[config.mk]
export PLATFORM = asap7
export DESIGN_NAME = conv1_pool
export DESIGN_NICKNAME = d
export VERILOG_FILES = /design/src/rtl/cnn_pkg.sv /design/src/rtl/relu_max.sv /design/src/rtl/conv1_pool.sv
export SDC_FILE = /design/constraint.sdc
export NUM_CORES = 1
export LEC_CHECK = 0
export BUFFER_PORTS_ARGS = -buffer_cell BUFx4_ASAP7_75t_R
export CORE_UTILIZATION = 34
export CORNER = TC
export CTS_CLUSTER_SIZE = 12
export DETAILED_ROUTE_END_ITERATION = 10
export GPL_TIMING_DRIVEN = 0
export PLACE_DENSITY = 0.58
export SYNTH_ARGS = -nofsm -noshare
export SYNTH_HDL_FRONTEND = slang
export SYNTH_SLANG_ARGS = --single-unit
[constraint.sdc]
# times in ps, capacitances in fF
create_clock -name clk -period 450 [get_ports clk]
set_input_delay 45 -clock clk [delete_from_list [all_inputs] [get_ports clk]]
set_output_delay 45 -clock clk [all_outputs]
set_load 10 [all_outputs]
[src/rtl/cnn_pkg.sv]
// Shared constants and FSM encoding for the layer-1 conv / pool datapath.
package cnn_pkg;

  localparam int CNN_CHAN      = 4;     // parallel conv channels
  localparam int DATA_W        = 8;     // lane width of every conv sample
  localparam int CNN_OUTLENPER = 61;    // conv outputs per segment
  localparam int CNN_OUTLENALL = 2562;  // conv outputs per layer run (42 segments)

  // IDLE: no partial window, ACC: window partially filled, DONE: run finished
  typedef enum logic [1:0] {
    ST_IDLE = 2'd0,
    ST_ACC  = 2'd1,
    ST_DONE = 2'd2
  } pool_state_t;

endpackage

[src/rtl/relu_max.sv]
// One 8-bit pooling lane: ReLU on the incoming sample plus a running-max
// register that is loaded at window start, updated mid-window and cleared
// when the window closes or is discarded.
module relu_max
  import cnn_pkg::*;
(
  input  logic                     clk,
  input  logic                     rst,
  input  logic signed [DATA_W-1:0] din_i,
  input  logic                     en_i,      // sample belongs to a window
  input  logic                     first_i,   // sample opens a new window
  input  logic                     clr_i,     // window closed or discarded
  output logic        [DATA_W-1:0] win_max_o  // window max including din_i
);

  logic [DATA_W-1:0] max_q;
  logic [DATA_W-1:0] max_d;
  logic [DATA_W-1:0] relu_v;

  // Negative samples floor to zero; positives keep their 7-bit magnitude.
  function automatic logic [DATA_W-1:0] relu(input logic signed [DATA_W-1:0] x);
    return x[DATA_W-1] ? '0 : $unsigned(x);
  endfunction

  // Combinational window max so the completing sample is visible to the write.
  always_comb begin
    relu_v    = relu(din_i);
    win_max_o = (first_i || (relu_v > max_q)) ? relu_v : max_q;
    max_d     = max_q;
    if (clr_i)     max_d = '0;
    else if (en_i) max_d = win_max_o;
  end

  // Running-max register.
  always_ff @(posedge clk or posedge rst) begin
    if (rst) max_q <= '0;
    else     max_q <= max_d;
  end

endmodule

[src/rtl/conv1_pool.sv]
// Layer-1 ReLU + max-pool: consumes CHAN conv output streams, pools POOL
// consecutive valid samples per channel without crossing segment boundaries,
// and writes each pooled vector into the layer-2 input buffer.
module conv1_pool
  import cnn_pkg::*;
#(
  parameter int CHAN      = CNN_CHAN,
  parameter int POOL      = 2,
  parameter int OUTLENPER = CNN_OUTLENPER,
  parameter int OUTLENALL = CNN_OUTLENALL,
  parameter int AW        = 11
) (
  input  logic                     clk,
  input  logic                     global_rst,
  input  logic                     valid_in,
  input  logic                     end_in,
  input  logic signed [DATA_W-1:0] data_in1,
  input  logic signed [DATA_W-1:0] data_in2,
  input  logic signed [DATA_W-1:0] data_in3,
  input  logic signed [DATA_W-1:0] data_in4,
  output logic                     wr_en,
  output logic        [AW-1:0]     wr_addr,
  output logic [DATA_W*CHAN-1:0]   wr_data,
  output logic                     pool_done,
  output logic                     err_extra
);

  localparam int SEG_W = $clog2(OUTLENPER + 1);
  localparam int TOT_W = $clog2(OUTLENALL + 1);
  localparam int WIN_W = $clog2(POOL + 1);

  localparam logic [SEG_W-1:0] SEG_LAST = SEG_W'(OUTLENPER - 1);
  // First segment index that cannot fill a whole window (the dropped tail).
  localparam logic [SEG_W-1:0] SEG_FULL = SEG_W'((OUTLENPER / POOL) * POOL);
  localparam logic [TOT_W-1:0] TOT_LAST = TOT_W'(OUTLENALL - 1);
  localparam logic [WIN_W-1:0] WIN_LAST = WIN_W'(POOL - 1);

  pool_state_t               state_q, state_d;
  logic [SEG_W-1:0]          seg_cnt_q, seg_cnt_d;
  logic [TOT_W-1:0]          tot_cnt_q, tot_cnt_d;
  logic [WIN_W-1:0]          win_cnt_q, win_cnt_d;
  logic [AW-1:0]             wr_cnt_q, wr_cnt_d;
  logic [AW-1:0]             wr_addr_q, wr_addr_d;
  logic [DATA_W*CHAN-1:0]    wr_data_q, wr_data_d;
  logic                      wr_en_q, wr_en_d;
  logic                      done_q, done_d;
  logic                      err_q, err_d;

  logic                      acc, tail, take, first, complete, go_done;
  logic signed [DATA_W-1:0]  lane_in [4];
  logic [DATA_W*CHAN-1:0]    win_pack;

  assign lane_in[0] = data_in1;
  assign lane_in[1] = data_in2;
  assign lane_in[2] = data_in3;
  assign lane_in[3] = data_in4;

  // Sample qualification shared by the lanes and the counters.
  always_comb begin
    acc      = valid_in && (state_q != ST_DONE);
    tail     = (seg_cnt_q >= SEG_FULL);
    take     = acc && !tail;
    first    = (win_cnt_q == '0);
    complete = take && (win_cnt_q == WIN_LAST);
    go_done  = (state_q != ST_DONE) && (end_in || (acc && (tot_cnt_q == TOT_LAST)));
  end

  for (genvar g = 0; g < CHAN; g++) begin : g_lane
    relu_max u_lane (
      .clk       (clk),
      .rst       (global_rst),
      .din_i     (lane_in[g]),
      .en_i      (take),
      .first_i   (first),
      .clr_i     (complete || go_done),
      .win_max_o (win_pack[g*DATA_W +: DATA_W])
    );
  end

  // Next-state: counters, FSM, write strobe and sticky flags.
  always_comb begin
    state_d   = state_q;
    seg_cnt_d = seg_cnt_q;
    tot_cnt_d = tot_cnt_q;
    win_cnt_d = win_cnt_q;
    wr_cnt_d  = wr_cnt_q;
    wr_addr_d = wr_addr_q;
    wr_data_d = wr_data_q;
    wr_en_d   = complete;
    done_d    = done_q || go_done;
    err_d     = err_q || (valid_in && (state_q == ST_DONE));

    if (acc) begin
      seg_cnt_d = (seg_cnt_q == SEG_LAST) ? '0 : seg_cnt_q + 1'b1;
      tot_cnt_d = tot_cnt_q + 1'b1;
      state_d   = ST_IDLE;
    end
    if (take) begin
      win_cnt_d = complete ? '0 : win_cnt_q + 1'b1;
      state_d   = complete ? ST_IDLE : ST_ACC;
    end
    if (complete) begin
      wr_data_d = win_pack;
      wr_addr_d = wr_cnt_q;
      wr_cnt_d  = wr_cnt_q + 1'b1;
    end
    // The same-cycle sample is processed above; any partial window is dropped.
    if (go_done) begin
      state_d   = ST_DONE;
      win_cnt_d = '0;
    end
  end

  // State and output registers.
  always_ff @(posedge clk or posedge global_rst) begin
    if (global_rst) begin
      state_q   <= ST_IDLE;
      seg_cnt_q <= '0;
      tot_cnt_q <= '0;
      win_cnt_q <= '0;
      wr_cnt_q  <= '0;
      wr_addr_q <= '0;
      wr_data_q <= '0;
      wr_en_q   <= 1'b0;
      done_q    <= 1'b0;
      err_q     <= 1'b0;
    end else begin
      state_q   <= state_d;
      seg_cnt_q <= seg_cnt_d;
      tot_cnt_q <= tot_cnt_d;
      win_cnt_q <= win_cnt_d;
      wr_cnt_q  <= wr_cnt_d;
      wr_addr_q <= wr_addr_d;
      wr_data_q <= wr_data_d;
      wr_en_q   <= wr_en_d;
      done_q    <= done_d;
      err_q     <= err_d;
    end
  end

  assign wr_en     = wr_en_q;
  assign wr_addr   = wr_addr_q;
  assign wr_data   = wr_data_q;
  assign pool_done = done_q;
  assign err_extra = err_q;

endmodule
==> results.tsv, run 1 <==
stage	metric	value	unit
synth	main combinational cell family by area after synthesis	compound AO/OA/AOI/OAI gates	
sta	final hold vios	0	
cells_and_area	Layout Cells excl Fill	1101	
floorplan	num ports	82	
clock_network	Skew-Pair Late Insertion Delay	73	ps
synth	Ys Warns	1	
synth	sequential area share after synthesis	40.3	%
sta	fin crit share	85.6	%
sta	RSZ-0062 raised after global routing	false	
clock_network	TritonCTS clock tree	built	
place	dpl ws	68.3	ps
grt	first-pass GRT wire length	3.79	mm
clock_network	clock root buffer	BUFx4	
pwr	Leak Pwr	92.3	nW
synth	asr flop ratio synth	100	%
critical_path	slowest stage delay, CP	82	ps
synth	Simple-Gate Fraction of Synth Area	22.2	%
sta	worst slew pin tran	118	ps
critical_path	CP Launch Type	flop	
pwr	PD cells	12000	mW/mm^2
drt	Final ANT Viol Nets	0	
sta	Slew headroom	63.2	%
cells_and_area	Final Instance Area	125	um^2
drt	Pre-Repair DR Iteration Count	4	
synth	Most used DFF post-synth	DFFASRHQNx1	
synth	XOR/XNOR Fraction of Synth Area	4.00	%
critical_path	Buf+Inv Stages, Crit Path	6	
grt	grt total ovfl	0	
sta	Final Skew	7.31	ps
floorplan	Die Y	19.5	um
cells_and_area	Layout Nets	1004	
clock_network	CTS H-tree lvls	3	
synth	adder-cell share of the synthesized area	0.755	%
place	dpl hpwl	1.84	mm
drt	Wirelength per Cell	2.22	um
critical_path	CP max-delay cell	DFFASRHQNx1	
synth	count of different cell masters after synthesis	34	
critical_path	Most common cell on crit path	BUFx2	
drt	vias per cell	7.35	
drt	DRC marker count from the first detailed-route iteration	271	
critical_path	crit path kind	reg -> reg	
drt	Via Count	8094	
drt	WL final	2.45	mm
sta	max-slew violation count	0	
flow_run	Max Cap Violations	0	
pwr	VDD IR max	0.00228	V
critical_path	Req. time, crit path	507	ps
drt	drt drc	0	
floorplan	Die Width	19.5	um
clock_network	post_cts resized	0	
sta	Max Freq	2590	MHz
grt	pin count of the biggest net entering global routing	45	
synth	compound-cell area share of the yosys netlist	25.4	%
cells_and_area	Area Growth Syn to Fin	19.9	%
critical_path	crit path DAT	443	ps
place	cell count after placement	1077	
grt	GRT Overall Usage	7.76	%
place	area of placed instances	122	um^2
synth	Synth Area per Inst	0.138	um^2
clock_network	Reg clk slew, reported paths	39	ps
min_path	worst min path class	in -> reg	
sta	final setup violating endpoints	0	
synth	cells after synthesis	757	
critical_path	CP delay by family, top	buffers and inverters	
sta	Final Worst Setup Slack	64.6	ps
cells_and_area	final core occ	41.5	%
clock_network	Post-CTS Setup Inserts	0	
critical_path	critical-path maximum fanout	10	
clock_network	total CTS buffers	9	
critical_path	CP endpoint kind	flop	
floorplan	Initial Utilization	34.6	%
critical_path	crit-path cells	OR4x1 > INVx1 > OR4x1 > BUFx3 > INVx1 > BUFx2 > BUFx2 > BUFx2 > OA21x2	
synth	Yosys reg bits	111	
floorplan	Core ar.	301	um^2
floorplan	DIE AREA	381	um^2
sta	fin crit period	385	ps
floorplan	FP Rows	64	
cells_and_area	ANT cells	0	
status	status	finished clean	
grt	vias in the first global route	7153	
place	I/O Buffers	80	
synth	Synth Cell Area	104	um^2
place	placer congestion estimate	0.576	
clock_network	Clock Path Buffers	2	
clock_network	clk sinks	111	
cells_and_area	share of layout cells above drive strength 1	36.7	%
critical_path	internal reg-to-reg setup slack	65	ps
==> placed cells by master, fill, tap and decap left out, types with 15 or more instances in the layout <==
cell	netlist	routed
AND2x2	62	62
AND3x1	45	45
AND4x1	25	25
AO21x1	24	24
AO221x1	22	22
AOI21x1	15	15
BUFx2	30	38
BUFx4	0	89
DFFASRHQNx1	111	111
INVx1	104	103
NAND2x1	35	35
OA211x2	60	60
OA21x2	39	39
OAI21x1	18	18
OR3x1	34	34
TIEHIx1	1	111
XOR2x2	20	20
==> sequential cells by signal, indices dropped and copies added, names as in the netlist, 2 cells and up <==
signal	cells
tot_cnt_q	12
wr_data	32
g_lane.u_lane.max_q	32
wr_addr	11
state_q	2
win_cnt_q	2
seg_cnt_q	6
wr_cnt_q	11
==> synthesized netlist by cell type (20+ instances only) <==
| library cell | count | share of area [%] |
|---|---|---|
| DFFASRHQNx1 | 111 | 40 |
| INVx1 | 104 | 4.4 |
| AND2x2 | 62 | 5.2 |
| OA211x2 | 60 | 6.7 |
| AND3x1 | 45 | 3.8 |
| OA21x2 | 39 | 3.8 |
| NAND2x1 | 35 | 2.9 |
| OR3x1 | 34 | 2.9 |
| BUFx2 | 30 | 2.1 |
| AND4x1 | 25 | 2.4 |
| AO21x1 | 24 | 2.0 |
| AO221x1 | 22 | 3.1 |
| XOR2x2 | 20 | 3.1 |
==> worst register-to-register path, delay by kind of cell (launching register included) <==
family,cells,stage delay (ps)
buf+inv,6,188
flops,1,82
simple gates,2,72
compound gates,1,28
==> layout make-up <==
type | instances | area [um^2]
fill | 1533 | 176
clock inverter | 7 | 1.69
clock buffer | 9 | 0.919
inverter | 109 | 4.87
timing repair buffer | 90 | 9.62
sequential | 111 | 42.1
tie | 111 | 4.86
tap | 128 | 3.73
multi-input combinational | 500 | 54.6
buffer | 36 | 2.74
==> metal layers <==
metal	GRT usage [%]	wire length, um	vias up
M6	0	0	0
M2	18.8	1000	4573
M3	15.3	1170	442
M1	-	-	3022
M7	0	0	-
M4	1.68	193	57
M5	2.07	74	0
==> metrics by stage <==
step           power, W  TNS (ps)  hold WS (ps)
4_1_cts         0.00150         0         0.228
2_1_floorplan   0.00115         0          48.6
3_5_place_dp    0.00134         0          57.5
5_1_grt         0.00155         0         0.131
6_report        0.00150         0          4.39
3_3_place_gp    0.00133     -1022          55.5
==> where the power goes <==
group,internal [W],switching (W)
sequential,0.000394,0.0000911
clock,0.0000510,0.000123
combinational,0.000341,0.000499
==> timing repair <==
item	4_1_cts	5_1_grt
setup endpoints to repair	0	0
hold buffers	4	4
hold endpoints to repair	32	4
==> logic make-up (layout without fill, tap and decap cells) <==
| logic type | after synthesis | count (layout) |
|---|---|---|
| XOR/XNOR | 26 | 26 |
| AND/OR/NAND/NOR | 252 | 252 |
| buffers and inverters | 145 | 251 |
| adder cells (fa/ha/maj) | 6 | 6 |
| AO/OA/AOI/OAI | 216 | 216 |
| other | 1 | 111 |
| flip-flops | 111 | 111 |
==> final timing paths <==
kind,cells past startpoint,startpoint,endpoint
max in group asynchronous,5,global_rst,wr_data[26]$_DFFE_PP0P_
worst max-delay path,9,seg_cnt_q[2]$_DFFE_PP0P_,wr_addr[2]$_DFFE_PP0P_
worst min register to register,1,err_extra$_DFF_PP0_,err_extra$_DFF_PP0_
worst min-delay path,3,data_in2[6],wr_data[14]$_DFFE_PP0P_
worst max register to register,9,seg_cnt_q[2]$_DFFE_PP0P_,wr_addr[2]$_DFFE_PP0P_
min in group asynchronous,3,global_rst,g_lane[2].u_lane.max_q[1]$_DFFE_PP0P_
(Power assumes the default switching activity.)
==> run 2, diff against run 1 <==
--- a/config.mk
+++ b/config.mk
@@ -6,12 +6,14 @@
 export NUM_CORES = 1
 export LEC_CHECK = 0
 export BUFFER_PORTS_ARGS = -buffer_cell BUFx4_ASAP7_75t_R
+export CAP_MARGIN = 20
 export CORE_UTILIZATION = 34
 export CORNER = TC
 export CTS_CLUSTER_SIZE = 12
 export DETAILED_ROUTE_END_ITERATION = 10
+export GPL_ROUTABILITY_DRIVEN = 0
 export GPL_TIMING_DRIVEN = 0
-export PLACE_DENSITY = 0.58
+export PLACE_DENSITY = 0.59
 export SYNTH_ARGS = -nofsm -noshare
 export SYNTH_HDL_FRONTEND = slang
 export SYNTH_SLANG_ARGS = --single-unit
==> results.tsv, run 2 (synthesis results as in run 1) <==
stage	metric	value	unit
status	status	finished clean	
pwr	VDD IR max	0.00249	V
clock_network	clock root buffer	BUFx4	
sta	Max Freq	2580	MHz
drt	Wirelength per Cell	2.22	um
floorplan	DIE AREA	381	um^2
place	dpl ws	70.8	ps
place	cell count after placement	1077	
sta	post-route setup TNS	0	ps
cells_and_area	share of layout cells above drive strength 1	36.8	%
cells_and_area	Area Growth Syn to Fin	20.3	%
critical_path	CP Launch Type	flop	
sta	WHS	4.57	ps
critical_path	CP endpoint kind	flop	
sta	Final Skew	7.83	ps
place	area of placed instances	122	um^2
cells_and_area	Final Instance Area	126	um^2
clock_network	Post-CTS Setup Inserts	0	
drt	vias per cell	7.32	
clock_network	TritonCTS clock tree	built	
clock_network	Clock Path Buffers	2	
place	I/O Buffers	80	
floorplan	FP Rows	64	
flow_run	Max Cap Violations	0	
pwr	PD cells	12000	mW/mm^2
sta	fin crit share	86.2	%
floorplan	Die Y	19.5	um
min_path	worst min path class	in -> reg	
drt	drt drc	0	
cells_and_area	commonest cells after routing, fill and taps aside	111 x DFFASRHQNx1, 111 x TIEHIx1, 103 x INVx1	
critical_path	CP max-delay cell	DFFASRHQNx1	
sta	worst slew pin tran	124	ps
critical_path	crit path kind	reg -> reg	
sta	Slew headroom	61.3	%
floorplan	Die Width	19.5	um
pwr	Leak Pwr	92.6	nW
sta	final hold vios	0	
sta	max-slew violation count	0	
critical_path	Req. time, crit path	518	ps
grt	pin count of the biggest net entering global routing	44	
critical_path	slowest stage delay, CP	85	ps
clock_network	CTS H-tree lvls	3	
floorplan	Core ar.	301	um^2
clock_network	Skew-Pair Late Insertion Delay	74	ps
critical_path	crit path DAT	456	ps
grt	first-pass GRT wire length	3.82	mm
place	dpl hpwl	1.82	mm
cells_and_area	ANT cells	0	
critical_path	critical-path maximum fanout	10	
drt	Final ANT Viol Nets	0	
drt	Pre-Repair DR Iteration Count	4	
clock_network	Reg clk slew, reported paths	41	ps
sta	RSZ-0062 raised after global routing	false	
drt	WL final	2.45	mm
clock_network	clk sinks	111	
critical_path	crit-path cells	OR4x1 > INVx1 > OR2x2 > AOI221x1 > BUFx2 > OA211x2 > OR3x1	
sta	fin crit period	388	ps
cells_and_area	Layout Cells excl Fill	1102	
drt	DRC marker count from the first detailed-route iteration	192	
sta	final setup violating endpoints	0	
critical_path	reg2reg path depth	7	
clock_network	total CTS buffers	9	
grt	grt total ovfl	0	
grt	GRT Overall Usage	7.81	%
cells_and_area	Layout Nets	1005	
floorplan	Initial Utilization	34.6	%
drt	Via Count	8065	
grt	vias in the first global route	7267	
sta	Final Worst Setup Slack	62.0	ps
floorplan	num ports	82	
min_path	WHS Path Cells	3	
## run 2: cell types whose count changed in the layout (fill, tap and decap cells not counted), sizes merged
| cell | delta |
|---|---|
| BUF | +1 |
| CKINVDC | +1 |
| INV | -1 |
## run 2: final timing paths
| check | startpoint | slack [ps] | endpoint |
|---|---|---|---|
| worst max-delay path | seg_cnt_q[2]$_DFFE_PP0P_ | 62 | g_lane[3].u_lane.max_q[6]$_DFFE_PP0P_ |
| worst min-delay path | data_in2[4] | 5 | wr_data[12]$_DFFE_PP0P_ |
| worst max register to register | seg_cnt_q[2]$_DFFE_PP0P_ | 62 | g_lane[3].u_lane.max_q[6]$_DFFE_PP0P_ |
| worst min register to register | err_extra$_DFF_PP0_ | 54 | err_extra$_DFF_PP0_ |
| max in group asynchronous | global_rst | 315 | wr_data[4]$_DFFE_PP0P_ |
| min in group asynchronous | global_rst | 6 | g_lane[2].u_lane.max_q[0]$_DFFE_PP0P_ |
## run 2: critical path: cells and delay by family (launching register included)
kind,cells,cell delay (ps)
and+or+nand+nor,3,111
DFF,1,85
AOI/OAI and AO/OA,2,103
buffers and inverters,2,80
## run 2: what timing repair did
item                      in CTS  in global routing
hold endpoints to repair      37                  1
gates resized for setup        0                  0
hold buffers                   8                  1
## run 2: metal layers
| metal | wire length [um] | GRT usage, % |
|---|---|---|
| M2 | 995 | 18.6 |
| M3 | 1170 | 15.4 |
| M4 | 201 | 1.99 |
| M5 | 72 | 2.08 |
| M6 | 0 | 0 |
| M7 | 5 | 0.147 |
## run 2: metrics by stage
step                      utilization [%]  power, W
final                                41.7   0.00151
after global routing                 41.7   0.00156
after CTS                            41.6   0.00151
after detailed placement             40.5   0.00134
after global placement               40.2   0.00133
after floorplan                         -   0.00115
## run 2: final cells by class
| class | count | area (um^2) |
|---|---|---|
| Timing Repair Buffer | 91 | 9.70 |
| Clock inverter | 7 | 2.03 |
| Buffer | 36 | 2.74 |
| Tie cell | 111 | 4.86 |
| Fill cell | 1527 | 176 |
| Multi-Input combinational cell | 500 | 54.6 |
| Sequential cell | 111 | 42.1 |
| Clock buffer | 9 | 0.919 |
| Tap cell | 128 | 3.73 |
| Inverter | 109 | 4.87 |
## run 2: power by group
part | internal [W] | switching [W] | total, W
clock | 0.0000539 | 0.000127 | 0.000181
sequential | 0.000393 | 0.0000917 | 0.000485
combinational | 0.000342 | 0.000502 | 0.000843
